==> src/rtl/bulk_in_scheduler.sv <==
// Bulk IN scheduler: shares the transmit path between
// several bulk IN endpoint FIFOs and tracks data toggles.
module bulk_in_scheduler #(
  parameter int NUM_EP  = 2,
  parameter int EP_BASE = 1,
  parameter int MAX_PKT = 512
) (
  input  logic                  usb_clock,
  input  logic                  reset,
  input  logic                  token_valid_i,
  input  logic [3:0]            token_ep_i,
  input  logic                  hsk_ack_i,
  input  logic                  hsk_timeout_i,
  input  logic [NUM_EP-1:0]     toggle_clear_i,
  input  logic [NUM_EP-1:0]     ep_has_data_i,
  output logic [NUM_EP-1:0]     ep_xfer_o,
  input  logic [NUM_EP-1:0]     ep_tvalid_i,
  output logic [NUM_EP-1:0]     ep_tready_o,
  input  logic [NUM_EP-1:0]     ep_tlast_i,
  input  logic [8*NUM_EP-1:0]   ep_tdata_i,
  output logic                  tx_start_o,
  output logic [3:0]            tx_pid_o,
  output logic                  tx_tvalid_o,
  input  logic                  tx_tready_i,
  output logic                  tx_tlast_o,
  output logic [7:0]            tx_tdata_o,
  output logic                  xfer_err_o,
  output logic                  busy_o
);

  localparam int SW = (NUM_EP > 1) ? $clog2(NUM_EP) : 1;
  localparam int CW = $clog2(MAX_PKT) + 1;

  localparam logic [3:0] PID_DATA0 = 4'h3;
  localparam logic [3:0] PID_DATA1 = 4'hB;
  localparam logic [3:0] PID_NAK   = 4'hA;

  typedef enum logic [1:0] {
    IDLE     = 2'd0,
    DATA     = 2'd1,
    WAIT_HSK = 2'd2
  } state_t;

  state_t            state;
  state_t            state_n;
  logic [SW-1:0]     sel;
  logic [CW-1:0]     count;
  logic [NUM_EP-1:0] toggle;
  logic [NUM_EP-1:0] flip;
  logic [3:0]        tok_off;
  logic [SW-1:0]     tok_idx;
  logic              tok_hit;
  logic              tok_data;
  logic              beat;
  logic              last_beat;

  assign tok_off  = token_ep_i - 4'(EP_BASE);
  assign tok_idx  = tok_off[SW-1:0];
  assign tok_hit  = token_valid_i
                  && ({1'b0, token_ep_i} >= 5'(EP_BASE))
                  && ({1'b0, tok_off} < 5'(NUM_EP));
  assign tok_data = ep_has_data_i[tok_idx];
  assign beat      = tx_tvalid_o & tx_tready_i;
  assign last_beat = beat & tx_tlast_o;
  assign busy_o    = (state != IDLE);

  // State register
  always_ff @(posedge usb_clock) begin
    if (reset) state <= IDLE;
    else       state <= state_n;
  end

  // Next-state decision
  always_comb begin
    state_n = state;
    unique case (state)
      IDLE:
        if (tok_hit && tok_data) state_n = DATA;
      DATA:
        if (last_beat) state_n = WAIT_HSK;
      WAIT_HSK:
        if (hsk_ack_i || hsk_timeout_i) state_n = IDLE;
      default: state_n = IDLE;
    endcase
  end

  // Stream mux from the selected endpoint to the encoder
  always_comb begin
    tx_tvalid_o = 1'b0;
    tx_tdata_o  = 8'h00;
    tx_tlast_o  = 1'b0;
    ep_tready_o = '0;
    if (state == DATA) begin
      tx_tvalid_o      = ep_tvalid_i[sel];
      tx_tdata_o       = ep_tdata_i[{sel, 3'b000} +: 8];
      ep_tready_o[sel] = tx_tready_i;
      tx_tlast_o       = tx_tvalid_o
                       & (ep_tlast_i[sel]
                       | (count == CW'(MAX_PKT - 1)));
    end
  end

  // Toggle flips on ACK of the selected endpoint
  always_comb begin
    flip = '0;
    if (state == WAIT_HSK && hsk_ack_i) flip[sel] = 1'b1;
  end

  // Selection, counters, toggles and response strobes
  always_ff @(posedge usb_clock) begin
    if (reset) begin
      sel        <= '0;
      count      <= '0;
      toggle     <= '0;
      ep_xfer_o  <= '0;
      tx_start_o <= 1'b0;
      tx_pid_o   <= 4'h0;
      xfer_err_o <= 1'b0;
    end else begin
      tx_start_o <= 1'b0;
      xfer_err_o <= 1'b0;
      toggle     <= (toggle ^ flip) & ~toggle_clear_i;
      if (state == IDLE && tok_hit) begin
        sel        <= tok_idx;
        tx_start_o <= 1'b1;
        if (tok_data) begin
          tx_pid_o  <= toggle[tok_idx] ? PID_DATA1
                                       : PID_DATA0;
          ep_xfer_o <= NUM_EP'(1) << tok_idx;
          count     <= '0;
        end else begin
          tx_pid_o  <= PID_NAK;
        end
      end
      if (state == DATA && beat) count <= count + 1'b1;
      if (state == DATA && last_beat) ep_xfer_o <= '0;
      if (state == WAIT_HSK && !hsk_ack_i && hsk_timeout_i)
        xfer_err_o <= 1'b1;
    end
  end

endmodule

==> config.mk <==
export PLATFORM = asap7
export DESIGN_NAME = bulk_in_scheduler
export DESIGN_NICKNAME = d
export VERILOG_FILES = /design/src/rtl/bulk_in_scheduler.sv
export SDC_FILE = /design/constraint.sdc
export NUM_CORES = 1
export LEC_CHECK = 0
export BUFFER_PORTS_ARGS = -buffer_cell BUFx2_ASAP7_75t_R
export CORE_ASPECT_RATIO = 0.9
export CORE_MARGIN = 0.5
export CORE_UTILIZATION = 25
export CORNER = TC
export DETAILED_ROUTE_END_ITERATION = 10
export PLACE_DENSITY = 0.45
export RECOVER_POWER = 25
export SYNTH_ARGS = -nofsm -noshare
export SYNTH_HDL_FRONTEND = slang
export SYNTH_SLANG_ARGS = --single-unit
==> constraint.sdc <==
# times in ps, capacitances in fF
create_clock -name usb_clock -period 300 [get_ports usb_clock]
set_input_delay 15 -clock usb_clock [delete_from_list [all_inputs] [get_ports usb_clock]]
set_output_delay 15 -clock usb_clock [all_outputs]
set_load 1 [all_outputs]
==> impl_metrics.json, run 1 <==
{
  "outcome": "completed",
  "peakVddDrop_mv": 1.43,
  "core_area_um2": 88.5,
  "r2r.worst_path.cells": 5,
  "grt_overflow_total": 0,
  "rrSetupSlack_ps": 38,
  "clock_sinks": 22,
  "synthTopCellsByArea": "DFFHQNx1 (29%), AND2x2 (10%), OA221x2 (7.3%), INVx1 (5.5%), AO21x1 (5.1%)",
  "fin_area_um2": 29.7,
  "synth-seq-area-share": 0.286,
  "r2r-start": "count[6]",
  "hold_path_class": "input port to flop",
  "dieArea_um2": 110,
  "synth_area_um2": 22.4,
  "htreeDepth": 1,
  "synth.most_common_cell": "INVx1",
  "gp_congestion": 0.519,
  "hp-start": "hsk_ack_i",
  "ys.flop_type": "DFFHQNx1",
  "hold_slack_ps": 6.54,
  "powerDensity_mw_per_mm2": 5650,
  "cts-buffers-inserted": 3,
  "cp-startpoint": "count[6]",
  "start_kind": "flop",
  "drt_wl_total_um": 492,
  "worstPathRequired_ps": 285,
  "wl_m3_um": 203,
  "portBuffers": 53,
  "ios": 55,
  "period_needed_ps": 288,
  "p_leak_uw": 0.0287,
  "worst_pin_slew_ps": 100,
  "drt_iter0_markers": 16,
  "place_hpwl_um": 374,
  "vias": 1852,
  "fin_crit_sh": 0.960,
  "grt_max_degree": 22,
  "dp_cells": 303,
  "netlist-cell-type-count": 31,
  "grtUsageTotal": 0.0571,
  "hold_viol": 0,
  "std_cell_rows": 33,
  "insertion_delay_ps": 49,
  "synth_top_area_share": 0.286,
  "grt_pass1_wl_um": 818,
  "postSynthAreaPerCell_um2": 0.121,
  "drcViolationCount": 0,
  "vias_per_cell": 5.73,
  "reg2reg_to": "ep_xfer_o[1]",
  "highest_layer": "M5",
  "die_h_um": 9.98,
  "grt_pass1_vias": 1742,
  "cts_tree": "done",
  "ys_warn_count": 1,
  "cp_data_arrival_time_ps": 273,
  "power.total_uw": 168,
  "drt-pass1-iter-count": 2,
  "setup_tns_ps": 0,
  "drv_cap": 0,
  "relSlewSlack": 0.687,
  "synth_top_area_cell": "DFFHQNx1",
  "final_nets": 292,
  "clock_skew_ps": 3.65,
  "dieWidth_um": 11.0,
  "dr_wl_m4_um": 40,
  "rsz0062_at_grt": "no",
  "worst-path-max-fanout": 5,
  "final_cells": 323,
  "synth_common_cells": "INVx1 (28), AND2x2 (26), DFFHQNx1 (22)",
  "finalSetupViolations": 0,
  "start_util": 0.253,
  "wl_per_cell_um": 1.52,
  "crit_path_end": "tx_tlast_o",
  "place_area_um2": 28.1,
  "synthesis.nets": 219,
  "wl_m2_um": 240,
  "cts_max_path_buffers": 2,
  "max_clock_freq_ghz": 3.47,
  "synth_async_sr_flop_share": 0,
  "drive_gt1_frac": 0.549,
  "cp-end-kind": "output port",
  "worstSetupPathType": "flop to output port",
  "drtAntennaViolNets": 0,
  "antenna_cells": 0,
  "path_clk_slew_ps": 40,
  "synthToLayoutAreaGrowth_pct": 32.7,
  "synth_cells": 185,
  "ys_ff_latch": 22,
  "slew_viol_final": 0,
  "root_buffer": "BUFx2"
}
-- logic make-up (layout without fill, tap and decap cells) --
| family | after synthesis | count (layout) | synth area share |
|---|---|---|---|
| other cells | 1 | 1 | 0.00195 |
| buf+inv | 40 | 112 | 0.100 |
| flops | 22 | 22 | 0.286 |
| xor+xnor | 3 | 3 | 0.0215 |
| simple gates | 77 | 77 | 0.327 |
| compound gates | 42 | 42 | 0.263 |
-- area by class of cell --
cell class | count | area [um^2]
clock buffer | 4 | 0.335
multi-input combinational | 122 | 13.7
timing repair buffer | 80 | 6.08
tap | 66 | 1.92
tie | 1 | 0.0437
inverter | 28 | 1.22
fill | 427 | 58.8
sequential | 22 | 6.42
-- layer usage --
layer | GRT usage | up-vias
M1 | - | 790
M2 | 0.149 | 969
M3 | 0.0981 | 81
M4 | 0.0172 | 12
M5 | 0.0146 | 0
M6 | 0 | 0
M7 | 0 | -
-- through the flow --
step,utilization,setup WS [ps]
finish,0.336,12.0
global route,0.336,0.107
CTS,0.333,0.495
detailed placement,0.318,46.3
global placement,0.318,48.4
floorplan,-,45.7
-- worst min-delay path by stage --
stage	endpoint	cells past startpoint	slack [ps]
floorplan	toggle[0]	2	21
global placement	toggle[0]	3	38
detailed placement	toggle[0]	3	38
CTS	xfer_err_o	4	4
global route	xfer_err_o	4	5
finish	xfer_err_o	4	7
-- registers in the layout (all words and copies together), names as in the netlist --
name / count
count: 10
ep_xfer_o: 2
sel: 1
state: 2
toggle: 2
tx_pid_o: 3
tx_start_o: 1
xfer_err_o: 1
-- what timing repair did --
| action | 4_1_cts | 5_1_grt |
|---|---|---|
| setup endpoints to repair | 1 | 1 |
| setup buffers | 3 | 3 |
| endpoints found under the hold margin | 7 | 0 |
| gates resized for setup | 0 | 0 |
| hold buffers | 10 | 0 |
| pin swaps | 0 | 4 |
-- report_power, final --
part	switching [uW]	internal (uW)
Combinational	16.4	18.7
Sequential	0.658	87.6
Clock	28.0	16.4
-- critical path, stage by stage, from the launching register on --
cell and delay (ps):
DFFHQNx1 62, OR4x1 53, OR5x1 56, NAND2x1 15, AND2x2 20, BUFx2 18
-- placed cells by master (no fill, tap or decap), types with 2 or more instances in the layout --
cell      Yosys  routed
AND2x2       26      26
AND3x1       10      10
AND4x1        9       9
AND5x1        6       6
AO21x1       13      13
AO31x2        4       4
AOI21x1       4       4
BUFx2        10      66
BUFx3         0      17
DFFHQNx1     22      22
INVx1        28      28
NAND2x1       3       3
NOR2x1        8       8
OA211x2       4       4
OA21x2        6       6
OA221x2       7       7
OR2x2         4       4
OR3x1         3       3
OR4x1         2       2
OR5x1         2       2
XNOR2x2       2       2
Note: power is estimated with default switching activity, not from simulation.
==> run 2: changes to the inputs <==
--- a/config.mk
+++ b/config.mk
@@ -5,7 +5,7 @@
 export SDC_FILE = /design/constraint.sdc
 export NUM_CORES = 1
 export LEC_CHECK = 0
-export BUFFER_PORTS_ARGS = -buffer_cell BUFx2_ASAP7_75t_R
+export BUFFER_PORTS_ARGS = -buffer_cell BUFx4_ASAP7_75t_R
 export CORE_ASPECT_RATIO = 0.9
 export CORE_MARGIN = 0.5
 export CORE_UTILIZATION = 25
@@ -13,6 +13,7 @@
 export DETAILED_ROUTE_END_ITERATION = 10
 export PLACE_DENSITY = 0.45
 export RECOVER_POWER = 25
+export SKIP_CTS_REPAIR_TIMING = 1
 export SYNTH_ARGS = -nofsm -noshare
 export SYNTH_HDL_FRONTEND = slang
 export SYNTH_SLANG_ARGS = --single-unit
==> impl_metrics.json, run 2 (synthesis results as in run 1) <==
{
  "largest_register": "count",
  "die_h_um": 9.98,
  "drt-pass1-iter-count": 2,
  "final_cells": 318,
  "rsz0062_at_grt": "no",
  "hold_path_class": "input port to flop",
  "wl_per_cell_um": 1.59,
  "grt_overflow_total": 0,
  "reg_top3": "count (10), tx_pid_o (3)",
  "worst_pin_slew_ps": 122,
  "clock_sinks": 22,
  "drt_iter0_markers": 38,
  "dieWidth_um": 11.0,
  "p_leak_uw": 0.0315,
  "worstPathRequired_ps": 285,
  "outcome": "completed",
  "drive_gt1_frac": 0.548,
  "worst-path-max-fanout": 4,
  "drv_cap": 0,
  "finalSetupViolations": 0,
  "largest_reg_flops": 10,
  "start_util": 0.253,
  "drt_wl_total_um": 505,
  "vias_per_cell": 5.74,
  "clock_skew_ps": 3.63,
  "path_clk_slew_ps": 38,
  "final_cell_mix": "BUFx4 (52), INVx1 (28), AND2x2 (26), DFFHQNx1 (22), BUFx3 (14)",
  "regArea_um2": 6.42,
  "multi_input_area_um2": 13.7,
  "synthToLayoutAreaGrowth_pct": 37.7,
  "cts_max_path_buffers": 2,
  "root_buffer": "BUFx2",
  "period_needed_ps": 288,
  "worstSetupPathType": "flop to output port",
  "core_area_um2": 88.5,
  "insertion_delay_ps": 48,
  "dp_slack_ps": 28.9,
  "place_hpwl_um": 389,
  "dp_cells": 303,
  "drcViolationCount": 0,
  "drtAntennaViolNets": 0,
  "powerDensity_mw_per_mm2": 5370,
  "nFillCells": 456,
  "cp_data_arrival_time_ps": 273,
  "cts_tree": "done",
  "cp_cell_sequence": "OR4x1, OR5x1, NAND2x1, AND2x2, BUFx4f",
  "fin_crit_sh": 0.960,
  "portBuffers": 53,
  "ios": 55,
  "hold_slack_ps": 8.98,
  "grt_max_degree": 18,
  "final_nets": 288,
  "gp_congestion": 0.510,
  "grt_pass1_wl_um": 791,
  "critical_path.max_stage_delay_ps": 69,
  "std_cell_rows": 33,
  "max_clock_freq_ghz": 3.47,
  "cp-end-kind": "output port",
  "relSlewSlack": 0.619,
  "slew_viol_final": 0,
  "antenna_cells": 0,
  "cpMaxStageDelayCell": "DFFHQNx1",
  "dieArea_um2": 110,
  "start_kind": "flop",
  "final_util": 0.349,
  "hold_viol": 0,
  "setup_ws_ps": 12.1,
  "grt_pass1_vias": 1676,
  "grtUsageTotal": 0.0560,
  "cts-buffers-inserted": 3,
  "peakVddDrop_mv": 1.25,
  "vias": 1826,
  "htreeDepth": 1,
  "layout_commonest_cell": "BUFx4",
  "setup_tns_ps": 0
}
run 2: changes by cell type in the layout (fill, tap and decap cells not counted):
cell / delta
BUFx3: -3
AO21x1: -1
AND3x1: -1
BUFx4: +52
AO21x2: +1
BUFx2: -54
AND3x2: +1
run 2: stage by stage:
| stage | total power, uW | cell area (um^2) |
|---|---|---|
| after detailed placement | 131 | 29.7 |
| after floorplan | 113 | 22.4 |
| after global placement | 131 | 29.7 |
| after global routing | 171 | 30.9 |
| after CTS | 165 | 29.9 |
| final | 166 | 30.9 |
run 2: power by group:
group / switching, uW / leakage [uW] / internal [uW]
combinational: 16.4 / 0.0265 / 23.9
clock: 26.6 / 0.000205 / 10.5
sequential: 0.614 / 0.00482 / 87.6
total: 43.7 / 0.0315 / 122
run 2: per-layer routing:
metal	global-route usage	vias up	wire [um]
M1	-	780	-
M2	0.147	947	251
M3	0.0975	83	207
M4	0.0139	16	35
M5	0.0154	0	10
M6	0	0	0
M7	0	-	0
run 2: cell type report:
cell class              count  area share
repair buffers             76       0.237
flip-flops and latches     22       0.208
inverters                  28      0.0397
tie cells                   1     0.00142
well taps                  66      0.0624
clock buffers               3     0.00709
multi-input cells         122       0.445
run 2: final timing paths:
check | startpoint | end | slack, ps | cells past startpoint
setup / recovery | count[3] | tx_tlast_o | 12 | 5
hold / removal | hsk_timeout_i | xfer_err_o | 9 | 3
setup reg to reg | state[0] | count[5] | 46 | 5
hold reg to reg | tx_pid_o[1] | tx_pid_o[1] | 67 | 2
run 2: worst max-delay path, delay by kind of cell (launching register included):
family / cells / cell delay, ps
buffers and inverters: 1 / 16
and+or+nand+nor: 4 / 139
DFF: 1 / 69
==> run 3: changes to the inputs <==
--- a/config.mk
+++ b/config.mk
@@ -10,6 +10,7 @@
 export CORE_MARGIN = 0.5
 export CORE_UTILIZATION = 25
 export CORNER = TC
+export CTS_CLUSTER_SIZE = 20
 export DETAILED_ROUTE_END_ITERATION = 10
 export PLACE_DENSITY = 0.45
 export RECOVER_POWER = 25
==> constraint.sdc (replaced) <==
# times in ps, capacitances in fF
create_clock -name usb_clock -period 300 [get_ports usb_clock]
set_input_delay 60 -clock usb_clock [delete_from_list [all_inputs] [get_ports usb_clock]]
set_output_delay 60 -clock usb_clock [all_outputs]
set_load 1 [all_outputs]
==> impl_metrics.json, run 3 (synthesis results as in run 1) <==
{
  "worst_pin_slew_ps": 100,
  "cts-buffers-inserted": 3,
  "vias_per_cell": 5.77,
  "final_cells": 317,
  "relSlewSlack": 0.687,
  "std_cell_rows": 33,
  "die_h_um": 9.98,
  "r2r-start": "count[6]",
  "hold_path_depth": 2,
  "core_area_um2": 88.5,
  "start_kind": "flop",
  "setup_tns_ps": -28.6,
  "violations": "setup timing",
  "outcome": "finished with violations",
  "grtUsageTotal": 0.0569,
  "insertion_delay_ps": 49,
  "drtAntennaViolNets": 0,
  "path_clk_slew_ps": 40,
  "clock_sinks": 22,
  "reg2reg_to": "ep_xfer_o[1]",
  "drv_cap": 0,
  "wl_m2_um": 240,
  "largest_register": "count",
  "wl_m3_um": 217,
  "grt_pass1_vias": 1678,
  "synthToLayoutAreaGrowth_pct": 40.9,
  "htreeDepth": 1,
  "slew_viol_final": 0,
  "drcViolationCount": 0,
  "peakVddDrop_mv": 1.70,
  "ios": 55,
  "rsz0062_at_grt": "yes",
  "powerDensity_mw_per_mm2": 5480,
  "final_cell_mix": "BUFx4 (46), INVx1 (27), DFFHQNx1 (22), AND2x2 (21), BUFx3 (19)",
  "drt_iter0_markers": 38,
  "hold_path_class": "input port to flop",
  "worstSetupPathType": "flop to output port",
  "worstPathRequired_ps": 240,
  "p_seq_frac": 0.511,
  "worst-path-max-fanout": 4,
  "vias": 1830,
  "fin_crit_sh": 1.10,
  "dieArea_um2": 110,
  "finalSetupViolations": 1,
  "clock_skew_ps": 4.24,
  "crit_path_end": "tx_tlast_o",
  "root_buffer": "BUFx2",
  "p_switching_uw": 44.8,
  "cts_tree": "done",
  "rrSetupSlack_ps": 39,
  "dieWidth_um": 11.0,
  "power_frac_comb": 0.235,
  "drt-pass1-iter-count": 3,
  "cp_data_arrival_time_ps": 269,
  "p_leak_uw": 0.0341,
  "max_clock_freq_ghz": 3.04,
  "reg_top3": "count (10), tx_pid_o (3)",
  "cts_max_path_buffers": 2,
  "final_nets": 286,
  "pwr-share-clk": 0.254,
  "r2r.worst_path.cells": 5,
  "place_hpwl_um": 398,
  "drt_wl_total_um": 507,
  "grt_pass1_wl_um": 811,
  "antenna_cells": 0,
  "swShare": 0.259,
  "portBuffers": 53,
  "grt_max_degree": 20,
  "grt_overflow_total": 0,
  "largest_reg_flops": 10,
  "start_util": 0.253,
  "period_needed_ps": 329,
  "dp_cells": 308,
  "dr_wl_m4_um": 40,
  "hold_viol": 0,
  "gp_congestion": 0.516,
  "setup_ws_ps": -28.6,
  "cp-end-kind": "output port",
  "wl_per_cell_um": 1.60,
  "layout_commonest_cell": "BUFx4",
  "p_int_uw": 128,
  "drive_gt1_frac": 0.546,
  "cp-startpoint": "count[6]"
}
-- run 3: cell type report --
cell class	instances	area, um^2
multi-input combinational	122	14.0
fill	445	56.9
timing repair buffer	74	7.61
tie	1	0.0437
clock buffer	4	0.335
inverter	28	1.24
tap	66	1.92
sequential	22	6.42
-- run 3: worst min-delay path by stage --
stage	slack, ps	endpoint	from
finish	25	tx_pid_o[0]	reset
global route	23	state[1]	reset
CTS	23	tx_pid_o[0]	reset
detailed placement	68	tx_pid_o[1]	tx_pid_o[1]
global placement	69	tx_pid_o[1]	tx_pid_o[1]
floorplan	66	toggle[0]	toggle_clear_i[0]
-- run 3: critical path: stages, from the launching register on --
cell,delay (ps)
DFFHQNx1,64
OR4x1,50
OR5x1,54
NAND2x1,14
AND2x2,21
BUFx6f,15
-- run 3: power groups by stage --
stage / Clock (uW) / Combinational [uW] / Sequential, uW
floorplan: 0 / 21.1 / 92.3
detailed placement: 0 / 38.5 / 92.3
global placement: 0 / 38.5 / 92.3
global route: 48.1 / 42.6 / 88.3
finish: 44.0 / 40.6 / 88.3
CTS: 45.5 / 38.6 / 88.3
-- run 3: per-layer routing --
layer | track usage | up-vias | share of wire
M7 | 0 | - | 0
M6 | 0 | 0 | 0
M5 | 0.0127 | 0 | 0.016
M4 | 0.0175 | 12 | 0.079
M3 | 0.0989 | 87 | 0.43
M2 | 0.149 | 954 | 0.47
M1 | - | 777 | -
-- run 3: metrics by stage --
stage               utilization  hold slack (ps)  power, uW  instance area [um^2]  worst slack, ps
floorplan                     -             66.2        113                  22.4             22.5
global route              0.357             23.2        179                  31.6            -39.1
global placement          0.341             68.7        131                  30.2             13.5
CTS                       0.345             23.2        172                  30.5            -49.0
detailed placement        0.341             68.2        131                  30.2             12.0
finish                    0.357             24.8        173                  31.6            -28.6
